File: config.mk
export PLATFORM = ihp-sg13g2
export DESIGN_NAME = axil_apb_bridge
export DESIGN_NICKNAME = d
export VERILOG_FILES = /design/src/rtl/axil_apb_pkg.sv /design/src/rtl/axil_apb_addr_decode.sv /design/src/rtl/axil_apb_bridge.sv
export SDC_FILE = /design/constraint.sdc
export NUM_CORES = 1
export LEC_CHECK = 0
export ABC_AREA = 1
export BUFFER_PORTS_ARGS = -buffer_cell sg13g2_buf_2
export CAP_MARGIN = 30
export CORE_ASPECT_RATIO = 1.4
export CORE_MARGIN = 35
export CORE_UTILIZATION = 53
export CTS_BUF_LIST = sg13g2_buf_4 sg13g2_buf_8
export DETAILED_ROUTE_END_ITERATION = 8
export PLACE_DENSITY = 0.93
export SLEW_MARGIN = 20
export SYNTH_ARGS = -nofsm -noshare
export SYNTH_HDL_FRONTEND = slang
export SYNTH_SLANG_ARGS = --single-unit
File: constraint.sdc
create_clock -name s_axi_clk -period 2.21 [get_ports s_axi_clk]
set_input_delay 0.442 -clock s_axi_clk [delete_from_list [all_inputs] [get_ports s_axi_clk]]
set_output_delay 0.442 -clock s_axi_clk [all_outputs]
set_load 0.005 [all_outputs]
File: src/rtl/axil_apb_pkg.sv
// axil_apb_pkg: FSM state encoding and AXI response codes shared by the AXI4-Lite to APB bridge
package axil_apb_pkg;
  typedef enum logic [1:0] {IDLE, SETUP, ACCESS, RESP} state_t;
  localparam logic [1:0] RESP_OKAY   = 2'b00;
  localparam logic [1:0] RESP_SLVERR = 2'b10;
  localparam logic [1:0] RESP_DECERR = 2'b11;
endpackage

File: src/rtl/axil_apb_addr_decode.sv
// axil_apb_addr_decode: combinational region decode, lowest matching slave index wins
//   addr      in   address to decode
//   base/mask in   packed per-slave region base and mask, slave 0 in the LSBs
//   sel       out  one-hot slave select (all zero on a miss)
//   hit       out  some slave matched
module axil_apb_addr_decode #(
  parameter int NUM_SLAVES = 4,
  parameter int ADDR_W     = 32
) (
  input  logic [ADDR_W-1:0]            addr,
  input  logic [NUM_SLAVES*ADDR_W-1:0] base,
  input  logic [NUM_SLAVES*ADDR_W-1:0] mask,
  output logic [NUM_SLAVES-1:0]        sel,
  output logic                         hit
);
  // Scan from the top so a lower-index match overwrites a higher one
  always_comb begin
    sel = '0;
    for (int i = NUM_SLAVES - 1; i >= 0; i--)
      if ((addr & mask[i*ADDR_W +: ADDR_W]) == base[i*ADDR_W +: ADDR_W]) begin
        sel    = '0;
        sel[i] = 1'b1;
      end
  end
  assign hit = |sel;
endmodule

File: src/rtl/axil_apb_bridge.sv
// axil_apb_bridge: AXI4-Lite slave to APB4 master bridge, one transaction at a time
//   s_axi_*  AXI4-Lite slave (AW/W/B/AR/R channels), clocked by s_axi_clk, async active-low s_axi_aresetn
//   m_apb_*  APB4 master: shared request, one-hot psel, per-slave pready/pslverr/prdata
//   Unmapped addresses get DECERR without an APB cycle; a stalled slave gets SLVERR after TIMEOUT ACCESS cycles.
module axil_apb_bridge
  import axil_apb_pkg::*;
#(
  parameter int NUM_SLAVES = 4,
  parameter int ADDR_W     = 32,
  parameter int DATA_W     = 32,
  parameter logic [NUM_SLAVES*ADDR_W-1:0] SLV_BASE = {32'h3000, 32'h2000, 32'h1000, 32'h0000},
  parameter logic [NUM_SLAVES*ADDR_W-1:0] SLV_MASK = {NUM_SLAVES{32'hFFFFF000}},
  parameter int TIMEOUT    = 16
) (
  input  logic                         s_axi_clk,
  input  logic                         s_axi_aresetn,
  input  logic [ADDR_W-1:0]            s_axi_awaddr,
  input  logic [2:0]                   s_axi_awprot,
  input  logic                         s_axi_awvalid,
  output logic                         s_axi_awready,
  input  logic [DATA_W-1:0]            s_axi_wdata,
  input  logic [DATA_W/8-1:0]          s_axi_wstrb,
  input  logic                         s_axi_wvalid,
  output logic                         s_axi_wready,
  output logic [1:0]                   s_axi_bresp,
  output logic                         s_axi_bvalid,
  input  logic                         s_axi_bready,
  input  logic [ADDR_W-1:0]            s_axi_araddr,
  input  logic [2:0]                   s_axi_arprot,
  input  logic                         s_axi_arvalid,
  output logic                         s_axi_arready,
  output logic [DATA_W-1:0]            s_axi_rdata,
  output logic [1:0]                   s_axi_rresp,
  output logic                         s_axi_rvalid,
  input  logic                         s_axi_rready,
  output logic [ADDR_W-1:0]            m_apb_paddr,
  output logic [2:0]                   m_apb_pprot,
  output logic                         m_apb_pwrite,
  output logic [DATA_W-1:0]            m_apb_pwdata,
  output logic [DATA_W/8-1:0]          m_apb_pstrb,
  output logic [NUM_SLAVES-1:0]        m_apb_psel,
  output logic                         m_apb_penable,
  input  logic [NUM_SLAVES-1:0]        m_apb_pready,
  input  logic [NUM_SLAVES-1:0]        m_apb_pslverr,
  input  logic [NUM_SLAVES*DATA_W-1:0] m_apb_prdata
);
  localparam int CW = TIMEOUT > 0 ? $clog2(TIMEOUT + 1) : 1;
  state_t                state;
  logic                  last_wr;
  logic [CW-1:0]         cnt;
  logic [1:0]            resp;
  logic [ADDR_W-1:0]     addr_in;
  logic [NUM_SLAVES-1:0] sel;
  logic                  hit;
  logic                  wr_ok;
  logic                  pick_wr;
  logic                  rdy;
  logic                  err;
  logic [DATA_W-1:0]     prd;
  // Address being granted: ready is registered, so it also tells which channel is in handshake
  assign addr_in = s_axi_awready ? s_axi_awaddr : s_axi_araddr;
  assign wr_ok   = s_axi_awvalid && s_axi_wvalid;
  // Reads win unless a read is absent or the previous grant went to a read
  assign pick_wr = wr_ok && (!s_axi_arvalid || !last_wr);
  // psel is zero outside SETUP/ACCESS, so masking with it ignores unselected slaves
  assign rdy     = |(m_apb_pready & m_apb_psel);
  assign err     = |(m_apb_pslverr & m_apb_psel);
  assign s_axi_bresp = resp;
  assign s_axi_rresp = resp;
  always_comb begin
    prd = '0;
    for (int i = 0; i < NUM_SLAVES; i++)
      prd = prd | (m_apb_psel[i] ? m_apb_prdata[i*DATA_W +: DATA_W] : '0);
  end
  axil_apb_addr_decode #(.NUM_SLAVES(NUM_SLAVES), .ADDR_W(ADDR_W)) u_decode (
    .addr(addr_in),
    .base(SLV_BASE),
    .mask(SLV_MASK),
    .sel (sel),
    .hit (hit)
  );
  always_ff @(posedge s_axi_clk or negedge s_axi_aresetn) begin
    if (!s_axi_aresetn) begin
      state         <= IDLE;
      last_wr       <= 1'b1;
      cnt           <= '0;
      resp          <= RESP_OKAY;
      s_axi_awready <= 1'b0;
      s_axi_wready  <= 1'b0;
      s_axi_arready <= 1'b0;
      s_axi_bvalid  <= 1'b0;
      s_axi_rvalid  <= 1'b0;
      s_axi_rdata   <= '0;
      m_apb_paddr   <= '0;
      m_apb_pprot   <= '0;
      m_apb_pwrite  <= 1'b0;
      m_apb_pwdata  <= '0;
      m_apb_pstrb   <= '0;
      m_apb_psel    <= '0;
      m_apb_penable <= 1'b0;
    end else begin
      case (state)
        IDLE:
          if (s_axi_awready || s_axi_arready) begin
            s_axi_awready <= 1'b0;
            s_axi_wready  <= 1'b0;
            s_axi_arready <= 1'b0;
            m_apb_paddr   <= addr_in;
            m_apb_pwrite  <= s_axi_awready;
            m_apb_pprot   <= s_axi_awready ? s_axi_awprot : s_axi_arprot;
            m_apb_pstrb   <= s_axi_awready ? s_axi_wstrb : '0;
            if (s_axi_awready) m_apb_pwdata <= s_axi_wdata;
            if (hit) begin
              m_apb_psel <= sel;
              state      <= SETUP;
            end else begin
              resp         <= RESP_DECERR;
              s_axi_rdata  <= '0;
              s_axi_bvalid <= s_axi_awready;
              s_axi_rvalid <= !s_axi_awready;
              state        <= RESP;
            end
          end else if (wr_ok || s_axi_arvalid) begin
            s_axi_awready <= pick_wr;
            s_axi_wready  <= pick_wr;
            s_axi_arready <= !pick_wr;
            last_wr       <= pick_wr;
          end
        SETUP: begin
          m_apb_penable <= 1'b1;
          cnt           <= CW'(TIMEOUT);
          state         <= ACCESS;
        end
        ACCESS:
          if (rdy || (TIMEOUT > 0 && cnt == CW'(1))) begin
            // pready is checked first so a completion on the expiring cycle still counts
            resp          <= rdy ? (err ? RESP_SLVERR : RESP_OKAY) : RESP_SLVERR;
            s_axi_rdata   <= (rdy && !m_apb_pwrite) ? prd : '0;
            s_axi_bvalid  <= m_apb_pwrite;
            s_axi_rvalid  <= !m_apb_pwrite;
            m_apb_psel    <= '0;
            m_apb_penable <= 1'b0;
            state         <= RESP;
          end else begin
            cnt <= cnt - CW'(1);
          end
        default:
          if ((s_axi_bvalid && s_axi_bready) || (s_axi_rvalid && s_axi_rready)) begin
            s_axi_bvalid <= 1'b0;
            s_axi_rvalid <= 1'b0;
            state        <= IDLE;
          end
      endcase
    end
  end
endmodule
; ---- After elaboration in Yosys (flattened, before gate mapping)
; Index checks and enable logic that the tools add are counted.
[word_totals]
reg_bits = 123
in_bits = 249
out_inout_bits = 118
word_cells = 118
[classes]
n_addsub = 1
n_eq_ne = 11
muxes = 48
bitwise = 7
reduce_logical = 35
[op_table]
columns = cell, n
row1 = 32-bit 2-to-1 mux, 9
row2 = 32-bit bitwise OR, 3
row3 = 32-bit one-hot mux with 2 select lines, 1
row4 = 20-bit by 2-bit equality test with 1-bit output (second input constant), 2
row5 = 32-bit zero test, 1
row6 = 4-bit 2-to-1 mux, 8
row7 = 20-bit by 1-bit equality test with 1-bit output (second input constant), 1
row8 = 2-bit 2-to-1 mux, 9
row9 = 1-bit 2-to-1 mux, 12
row10 = 4-bit OR reduction, 3
row11 = 2-bit != test (second input constant), 5
row12 = 5-bit one-hot mux with 2 select lines, 1
row13 = 3-bit AND reduction, 3
row14 = 4-bit bitwise AND, 2
row15 = 4-bit one-hot mux with 2 select lines, 1
row16 = 2-bit AND reduction, 4
row17 = 4-bit AND reduction, 2
row18 = 1-bit one-hot mux with 3 select lines, 2
row19 = 2-bit one-hot mux with 3 select lines, 1
row20 = 2-bit nonzero test, 3
row21 = 5-bit by 1-bit equality test with 1-bit output (second input constant), 1
row22 = 1-bit logical AND, 5
row23 = 1-bit zero test, 5
row24 = 1-bit logical OR, 5
row25 = 12 further kinds, 13

; ---- Logic depth before layout (Yosys ltp)
; Gate-level depths: netlist (run 1).
[depth]
depth_word = 10
depth_mapped = 15
ltp_nobuf = 11

; ---- By module
; Synthesis (run 1) repeated with hierarchy kept, for this count alone.
[unflattened]
cells_unflattened = 1197
area_unflattened_um2 = 16639.7
[modules_own_cells]
columns = module, instances, cells_each, area_each_um2, seq_area_each_um2
row1 = axil_apb_bridge, 1, 693, 11568.5, 6025.6
row2 = axil_apb_addr_decode, 1, 504, 5071.2, 0.0

; ---- Worst setup path before layout (run 1)
; OpenSTA, ideal clock, no wires.
[synth_path]
kind = input-to-reg
from = input port s_axi_araddr[24]
to = register resp[0], in the netlist s_axi_bresp[0]
setup_ps = 119
arrival_ps = 1228
required_ps = 2091
setup_slack_ps = 863
stages = 12
path_cell_list = nand2b_2 -> nand2_2 -> nand2_1 -> nor2_1 -> nor2b_2 -> nand3_1 -> buf_4 -> nand2_2 -> buf_8 -> buf_16 -> nand2_2 -> nand2_2
[synth_via]
elab_chain_cells = 9
elab_cells_between_ends = 12
cone_classes = eq/ne (4) / mux (5) / reduce/logical (3)
[synth_lines]
columns = item, line
row1 = from (decl), axil_apb_bridge.sv:28  ; input logic [ADDR_W-1:0] s_axi_araddr,
row2 = 32-bit 2-to-1 mux (*), axil_apb_bridge.sv:61  ; assign addr_in = s_axi_awready ? s_axi_awaddr : s_axi_araddr;
row3 = 20-bit by 2-bit equality test with 1-bit output, axil_apb_addr_decode.sv:20  ; if ((addr & mask[i*ADDR_W +: ADDR_W]) == base[i*ADDR_W +: ADDR_W]) begin
row4 = 4-bit 2-to-1 mux (3 in series), axil_apb_addr_decode.sv:20
row5 = 4-bit 2-to-1 mux (*), axil_apb_addr_decode.sv:20
row6 = 4-bit OR reduction (*), axil_apb_addr_decode.sv:25  ; assign hit = |sel;
row7 = 2-bit != test (no source line) (*), --
row8 = 4-bit AND reduction (no source line) (*), --
row9 = to (signal assigned), axil_apb_bridge.sv:137  ; resp <= rdy ? (err ? RESP_SLVERR : RESP_OKAY) : RESP_SLVERR;
row10 = to (decl), axil_apb_bridge.sv:51  ; logic [1:0] resp;
; Every way passes the cells marked *; elsewhere a longest branch is shown, timed or not.
; A chain may end at the register's enable or synchronous reset.

==> metrics.txt, run 1 <==
# TYPE chip_impl_metric gauge
chip_impl_metric{name="core_region",unit="sq um"} 22940
chip_impl_metric{name="fin_crit",unit="ps"} 2021
chip_impl_metric{name="post-dp-hpwl",unit="um"} 34180
chip_impl_info{name="cts_root_buffer",value="buf_8"} 1
chip_impl_metric{name="yosys_warnings",unit=""} 1
chip_impl_metric{name="post_synth_instance_area",unit="sq um"} 12400
chip_impl_metric{name="grt_remaining_overflow",unit=""} 0
chip_impl_metric{name="synthMuxAreaShare",unit=""} 0.06732
chip_impl_metric{name="cts_post_setup_buffers_inserted",unit=""} 0
chip_impl_metric{name="clock-sinks",unit=""} 123
chip_impl_metric{name="p_sw",unit="mW"} 2.119
chip_impl_metric{name="worstPathBufferInverterCount",unit=""} 4
chip_impl_metric{name="seq_power_share",unit=""} 0.491
chip_impl_metric{name="timing.max_cap.violations",unit=""} 0
chip_impl_metric{name="slew_headroom",unit=""} 0.8754
chip_impl_metric{name="power.leakage",unit="nW"} 527.5
chip_impl_metric{name="clock-skew-final",unit="ps"} 6.165
chip_impl_metric{name="num_vias",unit=""} 6876
chip_impl_metric{name="placement.cell_area",unit="sq um"} 15590
chip_impl_metric{name="floorplan.initialDensity",unit=""} 0.5405
chip_impl_metric{name="relative_contribution_of_combinational_cells_to_total_power",unit=""} 0.237
chip_impl_metric{name="grt_pass1_wl",unit="um"} 54790
chip_impl_metric{name="first_global_vias",unit=""} 6734
chip_impl_metric{name="syn-mean-instance-area",unit="sq um"} 15.69
chip_impl_metric{name="post_dr_wirelength_cell",unit="um"} 32.29
chip_impl_metric{name="hold_viol",unit=""} 0
chip_impl_info{name="hp-class",value="reg -> reg"} 1
chip_impl_metric{name="synth.distinct_cells",unit=""} 29
chip_impl_metric{name="post-route-period-util",unit=""} 0.9143
chip_impl_metric{name="syn_to_final_growth",unit="%"} 35.31
chip_impl_metric{name="grt.total_usage",unit=""} 0.1028
chip_impl_metric{name="layout-drive-gt1-share",unit=""} 0.4224
chip_impl_metric{name="route.antenna.remaining_nets",unit=""} 0
chip_impl_metric{name="finish.utilization",unit=""} 0.7313
chip_impl_metric{name="detail_route.vias_per_cell",unit=""} 5.532
chip_impl_metric{name="synth_simple_gate_area_frac",unit=""} 0.2140
chip_impl_metric{name="postSynthRegisterBits",unit=""} 123
chip_impl_metric{name="fmaxAchievable",unit="MHz"} 494.9
chip_impl_metric{name="drt_first_iter_violations",unit=""} 461
chip_impl_metric{name="finish.instance_area",unit="sq um"} 16780
chip_impl_info{name="timing.setup.critical_path_class",value="reg -> reg"} 1
chip_impl_info{name="timing.critical_path.from_type",value="flip-flop"} 1
chip_impl_info{name="synth_comb_area_leader",value="simple AND/OR/NAND/NOR gates"} 1
chip_impl_metric{name="die_area",unit="sq um"} 50010
chip_impl_info{name="cts_tree",value="built"} 1
chip_impl_metric{name="cp_max_fo",unit=""} 8
chip_impl_metric{name="total_cts_buffers",unit=""} 49
chip_impl_info{name="status",value="finished, violations left"} 1
chip_impl_metric{name="largest_net_degree_at_the_start_of_global_routing",unit=""} 17
chip_impl_metric{name="synth_compound_area_frac",unit=""} 0.1250
chip_impl_metric{name="clock_power_share",unit=""} 0.272
chip_impl_metric{name="swShare",unit=""} 0.2427
chip_impl_metric{name="insertedDiodeCount",unit=""} 0
chip_impl_metric{name="fanout_violations",unit=""} 1
chip_impl_metric{name="h-tree-depth",unit=""} 5
chip_impl_metric{name="vdd.ir_drop.worst",unit="V"} 0.006599
chip_impl_metric{name="cts.path.max_buffers",unit=""} 3
chip_impl_info{name="crit_path_end_kind",value="flip-flop"} 1
chip_impl_metric{name="finalMaxSlewViolations",unit=""} 0
chip_impl_metric{name="critPathRequiredTime",unit="ps"} 2390
chip_impl_metric{name="final.setup.tns",unit="ps"} 0
chip_impl_info{name="critical_path.cell_chain",value="buf_1 -> buf_1 -> o21ai_1 -> nor2_2 -> nand2_1 -> nor2_2 -> nand3_1 -> nand2_2 -> buf_2 -> buf_2 -> nand2_2 -> nand2_2"} 1
chip_impl_metric{name="synthXorXnorAreaFrac",unit=""} 0.001171
chip_impl_metric{name="gp_congestion",unit=""} 0.6269
chip_impl_info{name="setup_repair_after_global_routing_missed_its_margin",value="no"} 1
chip_impl_metric{name="tightest_slew",unit="ps"} 312.4
chip_impl_metric{name="timing.critical_path.slowest_cell_delay",unit="ps"} 280
chip_impl_metric{name="mappedNetlistNets",unit=""} 1039
chip_impl_info{name="final_common_cell",value="buf_2"} 1
chip_impl_info{name="critical-path-top-delay-family",value="simple AND/OR/NAND/NOR gates"} 1
chip_impl_metric{name="worst_hold_slack",unit="ps"} 285.1
chip_impl_metric{name="worst-endpoint-arrival",unit="ps"} 2200
chip_impl_metric{name="grt_antenna_before_repair",unit=""} 0
chip_impl_metric{name="powerDensity",unit="nW/um^2"} 520.4
chip_impl_metric{name="drt_pre_antenna_iters",unit=""} 4
chip_impl_metric{name="insertion_delay",unit="ps"} 300
chip_impl_metric{name="num_rows",unit=""} 47
chip_impl_metric{name="numPortBuffers",unit=""} 366
chip_impl_metric{name="design.final.nets",unit=""} 1489
chip_impl_metric{name="drt_drc_violations_left",unit=""} 0
chip_impl_metric{name="cellInternalPower",unit="mW"} 6.612
chip_impl_metric{name="dieHeight",unit="um"} 251.0
chip_impl_info{name="violations",value="max-fanout violations"} 1
chip_impl_metric{name="tapCellCount",unit=""} 0
chip_impl_metric{name="synth_cells",unit=""} 790
chip_impl_metric{name="ioPinCount",unit=""} 367
chip_impl_metric{name="finalSetupViolations",unit=""} 0
chip_impl_metric{name="seq_area_frac_synth",unit=""} 0.4860
chip_impl_metric{name="drt-total-wl",unit="um"} 40140
chip_impl_info{name="cp_common_cell",value="nand2_2"} 1
chip_impl_metric{name="floorplan.die.width",unit="um"} 199.3
chip_impl_info{name="critical-path-slowest-cell",value="dfrbpq_2"} 1
chip_impl_metric{name="worst_setup_hold_path_clk_slew",unit="ps"} 20
chip_impl_info{name="layout.cells.most_common_list",value="375 x buf_2, 135 x o21ai_1, 127 x nand2_1"} 1
per-stage QoR:
step | instances | worst slack, ps | total power, mW
after global routing | 1243 | 30.99 | 9.113
final | 1243 | 189.4 | 8.731
after floorplan | 790 | 862.8 | 5.523
after global placement | 1189 | 215.1 | 6.290
after detailed placement | 1189 | 121.7 | 6.368
after CTS | 1243 | 100.0 | 8.766
state kept, by name (all words and copies together) (netlist names):
name / cells
state: 2
last_wr: 1
s_axi_bresp: 2
m_apb_pprot: 3
m_apb_pwrite: 1
m_apb_penable: 1
m_apb_pwdata: 32
cnt: 5
m_apb_pstrb: 4
s_axi_wready: 1
s_axi_bvalid: 1
m_apb_psel: 4
m_apb_paddr: 32
s_axi_arready: 1
s_axi_rdata: 32
s_axi_rvalid: 1
final cells by class:
| type | instances | area [sq um] |
|---|---|---|
| repair buffers | 444 | 3903 |
| clock inverters | 5 | 27.22 |
| inverters | 101 | 611.5 |
| multi-input cells | 521 | 5051 |
| fillers | 1023 | 6164 |
| flip-flops and latches | 123 | 6027 |
| clock buffers | 49 | 1156 |
power by group through the flow:
| stage | registers (mW) | clock network [mW] | logic, mW |
|---|---|---|---|
| after floorplan | 4.24 | 0 | 1.28 |
| after global placement | 4.28 | 0 | 2.01 |
| after detailed placement | 4.30 | 0 | 2.07 |
| after CTS | 4.29 | 2.39 | 2.09 |
| after global routing | 4.34 | 2.50 | 2.27 |
| final | 4.29 | 2.37 | 2.07 |
Yosys cell counts:
| library cell | n | share of area |
|---|---|---|
| o21ai_1 | 135 | 0.099 |
| nand2_1 | 127 | 0.074 |
| dfrbpq_1 | 123 | 0.49 |
| inv_1 | 97 | 0.043 |
| nand2_2 | 80 | 0.070 |
| mux2_1 | 46 | 0.067 |
| nor2_1 | 39 | 0.023 |
| a21oi_1 | 29 | 0.021 |
| buf_1 | 27 | 0.016 |
| nand2b_1 | 25 | 0.018 |
| nand3_1 | 12 | 0.0088 |
| nor2_2 | 12 | 0.011 |
| buf_16 | 8 | 0.029 |
| buf_2 | 4 | 0.0029 |
| nor3_1 | 4 | 0.0029 |
| buf_4 | 3 | 0.0035 |
| buf_8 | 3 | 0.0057 |
| a21o_1 | 2 | 0.0020 |
| a22oi_1 | 2 | 0.0018 |
| inv_16 | 2 | 0.0056 |
| inv_2 | 2 | 0.0012 |
| a21oi_2 | 1 | 0.0012 |
| and2_1 | 1 | 0.00073 |
| nand2b_2 | 1 | 0.0012 |
| nand3b_1 | 1 | 0.0010 |
| nor2b_1 | 1 | 0.00073 |
| nor2b_2 | 1 | 0.0010 |
| nor3_2 | 1 | 0.0013 |
| xnor2_1 | 1 | 0.0012 |
path summary, 6_finish.rpt:
check	slack, ps	endpoint	cells past startpoint	start
max	190	s_axi_rdata[13]$_DFFE_PN0P_	12	s_axi_wready$_DFFE_PN0P_
min	290	s_axi_rdata[30]$_DFFE_PN0P_	2	s_axi_rdata[30]$_DFFE_PN0P_
max reg2reg	190	s_axi_rdata[13]$_DFFE_PN0P_	12	s_axi_wready$_DFFE_PN0P_
min reg2reg	290	s_axi_rdata[30]$_DFFE_PN0P_	2	s_axi_rdata[30]$_DFFE_PN0P_
max in group asynchronous	1110	m_apb_pwdata[13]$_DFFE_PN0P_	4	s_axi_aresetn
min in group asynchronous	410	m_apb_pwdata[0]$_DFFE_PN0P_	1	s_axi_aresetn
worst register-to-register path, stage by stage (launching register included):
cell      delay, ps
dfrbpq_2        280
buf_1           160
buf_1           180
o21ai_1         130
nor2_2           60
nand2_1          70
nor2_2          100
nand3_1         270
nand2_2         150
buf_2           170
buf_2           190
nand2_2          80
nand2_2          40
routing by layer:
layer / up-vias / wire (um) / GRT usage
Metal2: 3131 / 21240 / 0.2619
Metal5: - / 18 / 0
Metal1: 3507 / - / -
Metal3: 235 / 17500 / 0.1602
Metal4: 3 / 1380 / 0
kinds of logic (layout without fill, tap and decap cells):
family | count (synthesis) | in the layout
buffers and inverters | 146 | 599
AOI/OAI and AO/OA | 169 | 169
DFF | 123 | 123
xor gates and xnor gates | 1 | 1
muxes | 46 | 46
and+or+nand+nor | 305 | 305
repair_timing:
action,CTS,global route
hold buffers,0,0
endpoints found under the setup margin,0,18
resized for setup,0,1
hold endpoints to repair,0,0
Power figures use the tool's default switching activity.
==> run 2: changes to the inputs <==
--- a/config.mk
+++ b/config.mk
@@ -5,12 +5,13 @@
 export SDC_FILE = /design/constraint.sdc
 export NUM_CORES = 1
 export LEC_CHECK = 0
-export ABC_AREA = 1
+export ABC_AREA = 0
 export BUFFER_PORTS_ARGS = -buffer_cell sg13g2_buf_2
-export CAP_MARGIN = 30
+export CELL_PAD_IN_SITES_DETAIL_PLACEMENT = 1
+export CELL_PAD_IN_SITES_GLOBAL_PLACEMENT = 1
 export CORE_ASPECT_RATIO = 1.4
 export CORE_MARGIN = 35
-export CORE_UTILIZATION = 53
+export CORE_UTILIZATION = 39
 export CTS_BUF_LIST = sg13g2_buf_4 sg13g2_buf_8
 export DETAILED_ROUTE_END_ITERATION = 8
 export PLACE_DENSITY = 0.93
==> run 2 against run 1 <==
The run still ends with max-fanout violations unresolved; combinational power about the same; design area decreased by 6.6%; setup slack improved by 290 ps; critical endpoint is now s_axi_rdata[23]$_DFFE_PN0P_.
==> metrics.txt, run 2 <==
# TYPE chip_impl_metric gauge
chip_impl_info{name="timing.rr.start",value="m_apb_psel[3]$_DFFE_PN0P_"} 1
chip_impl_info{name="cts_root_buffer",value="buf_8"} 1
chip_impl_metric{name="cts_post_setup_buffers_inserted",unit=""} 0
chip_impl_metric{name="numPortBuffers",unit=""} 366
chip_impl_metric{name="worst_r2r_path_depth",unit=""} 8
chip_impl_metric{name="grt.total_usage",unit=""} 0.1000
chip_impl_metric{name="layout-drive-gt1-share",unit=""} 0.3994
chip_impl_metric{name="synth.distinct_cells",unit=""} 32
chip_impl_info{name="cts_tree",value="built"} 1
chip_impl_metric{name="grt_remaining_overflow",unit=""} 0
chip_impl_metric{name="critPathRequiredTime",unit="ps"} 2390
chip_impl_info{name="synth.top_cells.by_count",value="123 x dfrbpq_1, 78 x a22oi_1, 77 x a21oi_1"} 1
chip_impl_metric{name="fanout_violations",unit=""} 1
chip_impl_metric{name="seq_area_frac_synth",unit=""} 0.5418
chip_impl_info{name="crit_path_start",value="m_apb_psel[3]$_DFFE_PN0P_"} 1
chip_impl_metric{name="slew_headroom",unit=""} 0.8263
chip_impl_metric{name="stdcell_count",unit=""} 1069
chip_impl_metric{name="syn-mean-instance-area",unit="sq um"} 18.06
chip_impl_metric{name="detail_route.vias_per_cell",unit=""} 6.322
chip_impl_metric{name="synth_cells",unit=""} 616
chip_impl_metric{name="cp_max_fo",unit=""} 8
chip_impl_info{name="hp-class",value="reg -> reg"} 1
chip_impl_metric{name="timing.max_cap.violations",unit=""} 0
chip_impl_metric{name="gp_congestion",unit=""} 0.6271
chip_impl_metric{name="drt_first_iter_violations",unit=""} 375
chip_impl_metric{name="route.antenna.remaining_nets",unit=""} 0
chip_impl_info{name="crit_path_end_kind",value="flip-flop"} 1
chip_impl_metric{name="power.leakage",unit="nW"} 766.3
chip_impl_metric{name="clock-skew-final",unit="ps"} 8.943
chip_impl_metric{name="post-dp-hpwl",unit="um"} 37060
chip_impl_info{name="timing.critical_path.from_type",value="flip-flop"} 1
chip_impl_metric{name="finalMaxSlewViolations",unit=""} 0
chip_impl_metric{name="fin_crit",unit="ps"} 1731
chip_impl_metric{name="clock-sinks",unit=""} 123
chip_impl_metric{name="insertion_delay",unit="ps"} 300
chip_impl_metric{name="powerDensity",unit="nW/um^2"} 562.2
chip_impl_metric{name="h-tree-depth",unit=""} 5
chip_impl_info{name="layout.cells.most_common_list",value="369 x buf_2, 123 x dfrbpq_1, 82 x buf_1"} 1
chip_impl_metric{name="floorplan.initialDensity",unit=""} 0.3970
chip_impl_metric{name="synthDominantCellAreaShare",unit=""} 0.5418
chip_impl_metric{name="vdd.ir_drop.worst",unit="V"} 0.005802
chip_impl_info{name="timing.setup.critical_path_class",value="reg -> reg"} 1
chip_impl_info{name="worstReg2RegEnd",value="s_axi_rdata[23]$_DFFE_PN0P_"} 1
chip_impl_metric{name="post_synth_instance_area",unit="sq um"} 11120
chip_impl_metric{name="design.final.nets",unit=""} 1315
chip_impl_info{name="final_common_cell",value="buf_2"} 1
chip_impl_metric{name="final.setup.tns",unit="ps"} 0
chip_impl_metric{name="post-route-period-util",unit=""} 0.7834
chip_impl_info{name="top_regs",value="m_apb_paddr: 32 flops, m_apb_pwdata: 32 flops, s_axi_rdata: 32 flops"} 1
chip_impl_info{name="setup_repair_after_global_routing_missed_its_margin",value="no"} 1
chip_impl_metric{name="place_inst",unit=""} 1015
chip_impl_metric{name="fill_cells",unit=""} 1963
chip_impl_info{name="ys.flop_type",value="dfrbpq_1"} 1
chip_impl_metric{name="syn_to_final_growth",unit="%"} 40.89
chip_impl_metric{name="tightest_slew",unit="ps"} 435.6
chip_impl_metric{name="drt-total-wl",unit="um"} 44940
chip_impl_metric{name="drt_pre_antenna_iters",unit=""} 5
chip_impl_metric{name="yosys_warnings",unit=""} 1
chip_impl_metric{name="num_rows",unit=""} 52
chip_impl_metric{name="total_cts_buffers",unit=""} 49
chip_impl_info{name="endpoint",value="s_axi_rdata[23]$_DFFE_PN0P_"} 1
chip_impl_metric{name="finalSetupViolations",unit=""} 0
chip_impl_info{name="violations",value="max-fanout violations"} 1
chip_impl_metric{name="postSynthRegisterBits",unit=""} 123
chip_impl_metric{name="grt_antenna_before_repair",unit=""} 0
chip_impl_metric{name="mappedNetlistNets",unit=""} 865
chip_impl_metric{name="cts-resized-gates",unit=""} 0
chip_impl_info{name="ys_top_cells_by_area",value="dfrbpq_1 54%, a22oi_1 7.6%, a21oi_1 6.3%"} 1
chip_impl_metric{name="ioPinCount",unit=""} 367
chip_impl_metric{name="worst-endpoint-arrival",unit="ps"} 1910
chip_impl_info{name="yosys.area.top_type",value="dfrbpq_1"} 1
chip_impl_metric{name="die_area",unit="sq um"} 57400
chip_impl_metric{name="post_dr_wirelength_cell",unit="um"} 42.04
chip_impl_metric{name="tapCellCount",unit=""} 0
chip_impl_metric{name="drt_drc_violations_left",unit=""} 0
chip_impl_metric{name="cts.path.max_buffers",unit=""} 3
chip_impl_info{name="yosys.cell_count.top_type",value="dfrbpq_1"} 1
chip_impl_metric{name="largest_net_degree_at_the_start_of_global_routing",unit=""} 17
chip_impl_metric{name="num_vias",unit=""} 6758
chip_impl_metric{name="floorplan.die.width",unit="um"} 212.7
chip_impl_metric{name="worst_setup_hold_path_clk_slew",unit="ps"} 20
chip_impl_metric{name="reg2reg_slack",unit="ps"} 480
chip_impl_metric{name="first_global_vias",unit=""} 6988
chip_impl_metric{name="core_region",unit="sq um"} 28020
chip_impl_metric{name="fmaxAchievable",unit="MHz"} 577.6
chip_impl_metric{name="dieHeight",unit="um"} 269.8
chip_impl_metric{name="hold_buffers",unit=""} 0
chip_impl_metric{name="grt_pass1_wl",unit="um"} 61800
chip_impl_info{name="status",value="finished, violations left"} 1
chip_impl_metric{name="insertedDiodeCount",unit=""} 0
chip_impl_metric{name="hold_viol",unit=""} 0
-- run 2: how the worst min path moves through the flow --
stage	startpoint	depth (start not counted)	end
after floorplan	m_apb_paddr[30]$_DFFE_PN0P_	2	m_apb_paddr[30]$_DFFE_PN0P_
after global placement	m_apb_paddr[29]$_DFFE_PN0P_	2	m_apb_paddr[29]$_DFFE_PN0P_
after detailed placement	m_apb_paddr[5]$_DFFE_PN0P_	2	m_apb_paddr[5]$_DFFE_PN0P_
after CTS	m_apb_paddr[5]$_DFFE_PN0P_	2	m_apb_paddr[5]$_DFFE_PN0P_
after global routing	m_apb_paddr[29]$_DFFE_PN0P_	2	m_apb_paddr[29]$_DFFE_PN0P_
final	m_apb_paddr[31]$_DFFE_PN0P_	2	m_apb_paddr[31]$_DFFE_PN0P_
-- run 2: final cells by class --
type / count / area [sq um] / share of cell area
Sequential cell: 123 / 6026 / 0.3845
Clock inverter: 5 / 27.22 / 0.001737
Inverter: 12 / 65.32 / 0.004168
Multi-Input combinational cell: 426 / 4394 / 0.2804
Clock buffer: 49 / 1156 / 0.07374
Timing Repair Buffer: 454 / 4004 / 0.2555
-- run 2: cell families after synthesis --
kind of cell,count (synthesis),share of synthesized area
AO/OA/AOI/OAI,247,0.2267
AND/OR/NAND/NOR,146,0.1144
flip-flops,123,0.5418
multiplexers,33,0.05384
buffers and inverters,67,0.06330
-- run 2: per-layer routing --
metal | share of wire | GRT usage | vias up | routed length (um)
Metal5 | 0 | 0 | - | 0
Metal4 | 0.043 | 0.005641 | 0 | 1921
Metal3 | 0.43 | 0.1521 | 208 | 19400
Metal2 | 0.53 | 0.2530 | 3304 | 23630
Metal1 | - | - | 3246 | -
-- run 2: worst max-delay path, stage by stage, from the launching register on --
cell and delay, ps:
dfrbpq_1 260, a22oi_1 140, nand2_2 140, nand2b_2 180
o21ai_1 270, a21o_2 210, buf_8 110, buf_1 150
a21o_1 140
-- run 2: metrics by stage --
| step | worst slack [ps] | hold WS, ps | total power, mW | instance area, sq um | utilization |
|---|---|---|---|---|---|
| final | 478.6 | 280.6 | 8.812 | 15670 | 0.5593 |
| after global routing | 334.0 | 296.2 | 9.221 | 15670 | 0.5593 |
| after CTS | 472.4 | 284.3 | 8.875 | 15670 | 0.5593 |
| after detailed placement | 285.0 | 277.8 | 6.418 | 14490 | 0.5171 |
| after global placement | 392.9 | 270.8 | 6.308 | 14490 | 0.5171 |
| after floorplan | 776.3 | 270.1 | 5.303 | 11120 | - |
-- run 2: report_power, final --
part           total (mW)  switching (mW)  internal [mW]
Combinational        2.06            1.09          0.968
Sequential           4.34           0.310           4.03
Clock                2.41           0.787           1.62
==> run 3: changes to the inputs <==
--- a/config.mk
+++ b/config.mk
@@ -11,10 +11,10 @@
 export CELL_PAD_IN_SITES_GLOBAL_PLACEMENT = 1
 export CORE_ASPECT_RATIO = 1.4
 export CORE_MARGIN = 35
-export CORE_UTILIZATION = 39
+export CORE_UTILIZATION = 33
 export CTS_BUF_LIST = sg13g2_buf_4 sg13g2_buf_8
 export DETAILED_ROUTE_END_ITERATION = 8
-export PLACE_DENSITY = 0.93
+export PLACE_DENSITY = 0.84
 export SLEW_MARGIN = 20
 export SYNTH_ARGS = -nofsm -noshare
 export SYNTH_HDL_FRONTEND = slang
==> constraint.sdc (replaced) <==
create_clock -name s_axi_clk -period 1.4 [get_ports s_axi_clk]
set_input_delay 0.28 -clock s_axi_clk [delete_from_list [all_inputs] [get_ports s_axi_clk]]
set_output_delay 0.28 -clock s_axi_clk [all_outputs]
set_load 0.005 [all_outputs]
==> run 3 against run 2 <==
The flow still finishes with violations (max-fanout violations); combinational power increased by 67%; clock power rose by 57%; die area increased by 13%; worst hold slack got worse by 110 ps; final cell count rose by 5.2%; clock-buffer cell count did not move; setup slack worse by 430 ps; global-route usage down 1.6 points; power up 60%; largest cell class unchanged; highest routed layer unchanged.
==> metrics.txt, run 3 (synthesis gave the netlist of run 2 again) <==
# TYPE chip_impl_metric gauge
chip_impl_info{name="status",value="finished, violations left"} 1
chip_impl_info{name="violations",value="max-fanout violations"} 1
chip_impl_info{name="timing.critical_path.from_type",value="flip-flop"} 1
chip_impl_metric{name="tapCellCount",unit=""} 0
chip_impl_metric{name="post-route-period-util",unit=""} 0.9628
chip_impl_info{name="worst_hold_path.endpoint",value="m_apb_pstrb[2]$_DFFE_PN0P_"} 1
chip_impl_metric{name="grt.total_usage",unit=""} 0.08436
chip_impl_metric{name="fin_crit",unit="ps"} 1348
chip_impl_metric{name="core_region",unit="sq um"} 32820
chip_impl_info{name="timing.setup.critical_path_class",value="reg -> out"} 1
chip_impl_metric{name="wl_metal2",unit="um"} 21870
chip_impl_metric{name="post-dp-hpwl",unit="um"} 37110
chip_impl_metric{name="reg2reg_slack",unit="ps"} 70
chip_impl_info{name="top_regs",value="m_apb_paddr: 32 flops, m_apb_pwdata: 32 flops, s_axi_rdata: 32 flops"} 1
chip_impl_metric{name="slew_headroom",unit=""} 0.8956
chip_impl_metric{name="clock-sinks",unit=""} 123
chip_impl_metric{name="floorplan.initialDensity",unit=""} 0.3390
chip_impl_metric{name="worst_r2r_path_depth",unit=""} 9
chip_impl_metric{name="ff_latch_area",unit="sq um"} 6033
chip_impl_metric{name="syn_to_final_growth",unit="%"} 46.57
chip_impl_metric{name="multiInputGateArea",unit="sq um"} 4418
chip_impl_metric{name="gp_congestion",unit=""} 0.6152
chip_impl_info{name="cts_tree",value="built"} 1
chip_impl_metric{name="cts.path.max_buffers",unit=""} 3
chip_impl_metric{name="fill_cells",unit=""} 2336
chip_impl_metric{name="die_area",unit="sq um"} 64680
chip_impl_metric{name="numPortBuffers",unit=""} 366
chip_impl_metric{name="worst_setup_hold_path_clk_slew",unit="ps"} 20
chip_impl_metric{name="drt_first_iter_violations",unit=""} 270
chip_impl_metric{name="drt_drc_violations_left",unit=""} 0
chip_impl_info{name="cts_root_buffer",value="buf_8"} 1
chip_impl_metric{name="design.final.nets",unit=""} 1371
chip_impl_metric{name="clock-skew-final",unit="ps"} 8.743
chip_impl_metric{name="power.leakage",unit="nW"} 1033
chip_impl_metric{name="timing.max_cap.violations",unit=""} 0
chip_impl_metric{name="num_vias",unit=""} 6605
chip_impl_metric{name="post_dr_wirelength_cell",unit="um"} 38.42
chip_impl_metric{name="placement.cell_area",unit="sq um"} 14970
chip_impl_metric{name="layout-drive-gt1-share",unit=""} 0.4116
chip_impl_metric{name="insertedDiodeCount",unit=""} 0
chip_impl_metric{name="floorplan.die.width",unit="um"} 225.2
chip_impl_metric{name="largest_net_degree_at_the_start_of_global_routing",unit=""} 17
chip_impl_metric{name="h-tree-depth",unit=""} 5
chip_impl_info{name="worstReg2RegEnd",value="s_axi_rdata[17]$_DFFE_PN0P_"} 1
chip_impl_metric{name="metal4RoutedLength",unit="um"} 860
chip_impl_info{name="hp-class",value="in -> reg"} 1
chip_impl_metric{name="instance_count_along_the_most_critical_hold_path",unit=""} 3
chip_impl_metric{name="critPathRequiredTime",unit="ps"} 1120
chip_impl_metric{name="ioPinCount",unit=""} 367
chip_impl_metric{name="first_global_vias",unit=""} 6982
chip_impl_metric{name="finish.instance_area",unit="sq um"} 16300
chip_impl_metric{name="num_rows",unit=""} 56
chip_impl_metric{name="design_power_total",unit="mW"} 14.08
chip_impl_metric{name="vdd.ir_drop.worst",unit="V"} 0.01003
chip_impl_info{name="hold_path_startpoint",value="s_axi_wstrb[2]"} 1
chip_impl_metric{name="finalSetupViolations",unit=""} 0
chip_impl_metric{name="stdcell_count",unit=""} 1125
chip_impl_metric{name="insertion_delay",unit="ps"} 300
chip_impl_metric{name="grt_remaining_overflow",unit=""} 0
chip_impl_metric{name="finalMaxSlewViolations",unit=""} 0
chip_impl_metric{name="grt_antenna_before_repair",unit=""} 0
chip_impl_metric{name="place_inst",unit=""} 1067
chip_impl_metric{name="grt_pass1_wl",unit="um"} 59230
chip_impl_info{name="top_layer_used",value="Metal4"} 1
chip_impl_metric{name="cp_max_fo",unit=""} 8
chip_impl_metric{name="powerDensity",unit="nW/um^2"} 863.3
chip_impl_metric{name="hold_buffers",unit=""} 0
chip_impl_metric{name="tightest_slew",unit="ps"} 261.9
chip_impl_metric{name="final.setup.tns",unit="ps"} 0
chip_impl_metric{name="hold_viol",unit=""} 0
chip_impl_metric{name="drt_pre_antenna_iters",unit=""} 4
chip_impl_info{name="final_common_cell",value="buf_2"} 1
chip_impl_metric{name="wl_metal3",unit="um"} 20480
chip_impl_metric{name="dieHeight",unit="um"} 287.2
chip_impl_metric{name="total_cts_buffers",unit=""} 49
chip_impl_info{name="layout.cells.most_common_list",value="385 x buf_2, 119 x dfrbpq_1, 110 x buf_1"} 1
chip_impl_metric{name="drt-total-wl",unit="um"} 43220
chip_impl_metric{name="worst-endpoint-arrival",unit="ps"} 1070
chip_impl_info{name="crit_path_end_kind",value="primary output"} 1
chip_impl_metric{name="worst_hold_slack",unit="ps"} 168.7
chip_impl_metric{name="route.antenna.remaining_nets",unit=""} 0
chip_impl_metric{name="fanout_violations",unit=""} 1
chip_impl_metric{name="detail_route.vias_per_cell",unit=""} 5.871
chip_impl_metric{name="fmaxAchievable",unit="MHz"} 741.9
chip_impl_info{name="timing.rr.start",value="s_axi_wready$_DFFE_PN0P_"} 1
==> run 3: cell types whose count changed in the layout (fill, tap and decap cells not counted), moves of 4 or more <==
cell	before	now
buf_1	82	110
buf_2	369	385
buf_4	1	7
buf_8	51	56
dfrbpq_1	123	119
dfrbpq_2	0	4
==> run 3: critical path: stages, from the launching register on <==
cell and delay, ps:
dfrbpq_1 180, buf_1 240, buf_1 230, buf_2 130
==> run 3: what timing repair did <==
action	CTS	global route
gates resized for setup	8	19
setup buffers	2	2
endpoints found under the setup margin	13	57
pin swaps	2	7
cloned	0	0
==> run 3: area by class of cell <==
type | count | share of cell area
Sequential cell | 123 | 0.3700
Timing Repair Buffer | 510 | 0.2823
Multi-Input combinational cell | 426 | 0.2710
Clock buffer | 49 | 0.07089
Inverter | 12 | 0.004118
Clock inverter | 5 | 0.001669
==> run 3: through the flow <==
step,setup slack (ps),util
floorplan,128.3,-
global placement,-168.5,0.4560
detailed placement,-353.4,0.4562
CTS,1.003,0.4936
global route,-21.94,0.4968
finish,52.10,0.4968
==> run 3: routing by layer <==
metal   track usage  vias up
Metal1            -     3354
Metal2       0.1977     3131
Metal3       0.1450      120
Metal4            0        0
Metal5            0        -
==> run 3: worst max path at each step <==
stage                                        to                      start
floorplan           s_axi_rdata[16]$_DFFE_PN0P_            m_apb_pready[0]
global placement    s_axi_rdata[20]$_DFFE_PN0P_           s_axi_araddr[31]
detailed placement  s_axi_rdata[30]$_DFFE_PN0P_           s_axi_araddr[31]
CTS                 s_axi_rdata[22]$_DFFE_PN0P_       state[1]$_DFFE_PN0P_
global route        s_axi_rdata[17]$_DFFE_PN0P_         cnt[2]$_DFFE_PN0P_
finish                            m_apb_psel[2]  m_apb_psel[2]$_DFFE_PN0P_
==> run 3: report_power, final <==
group / internal (mW) / total (mW) / switching (mW)
clock network: 2.56 / 3.78 / 1.22
logic: 1.72 / 3.45 / 1.73
registers: 6.37 / 6.84 / 0.467
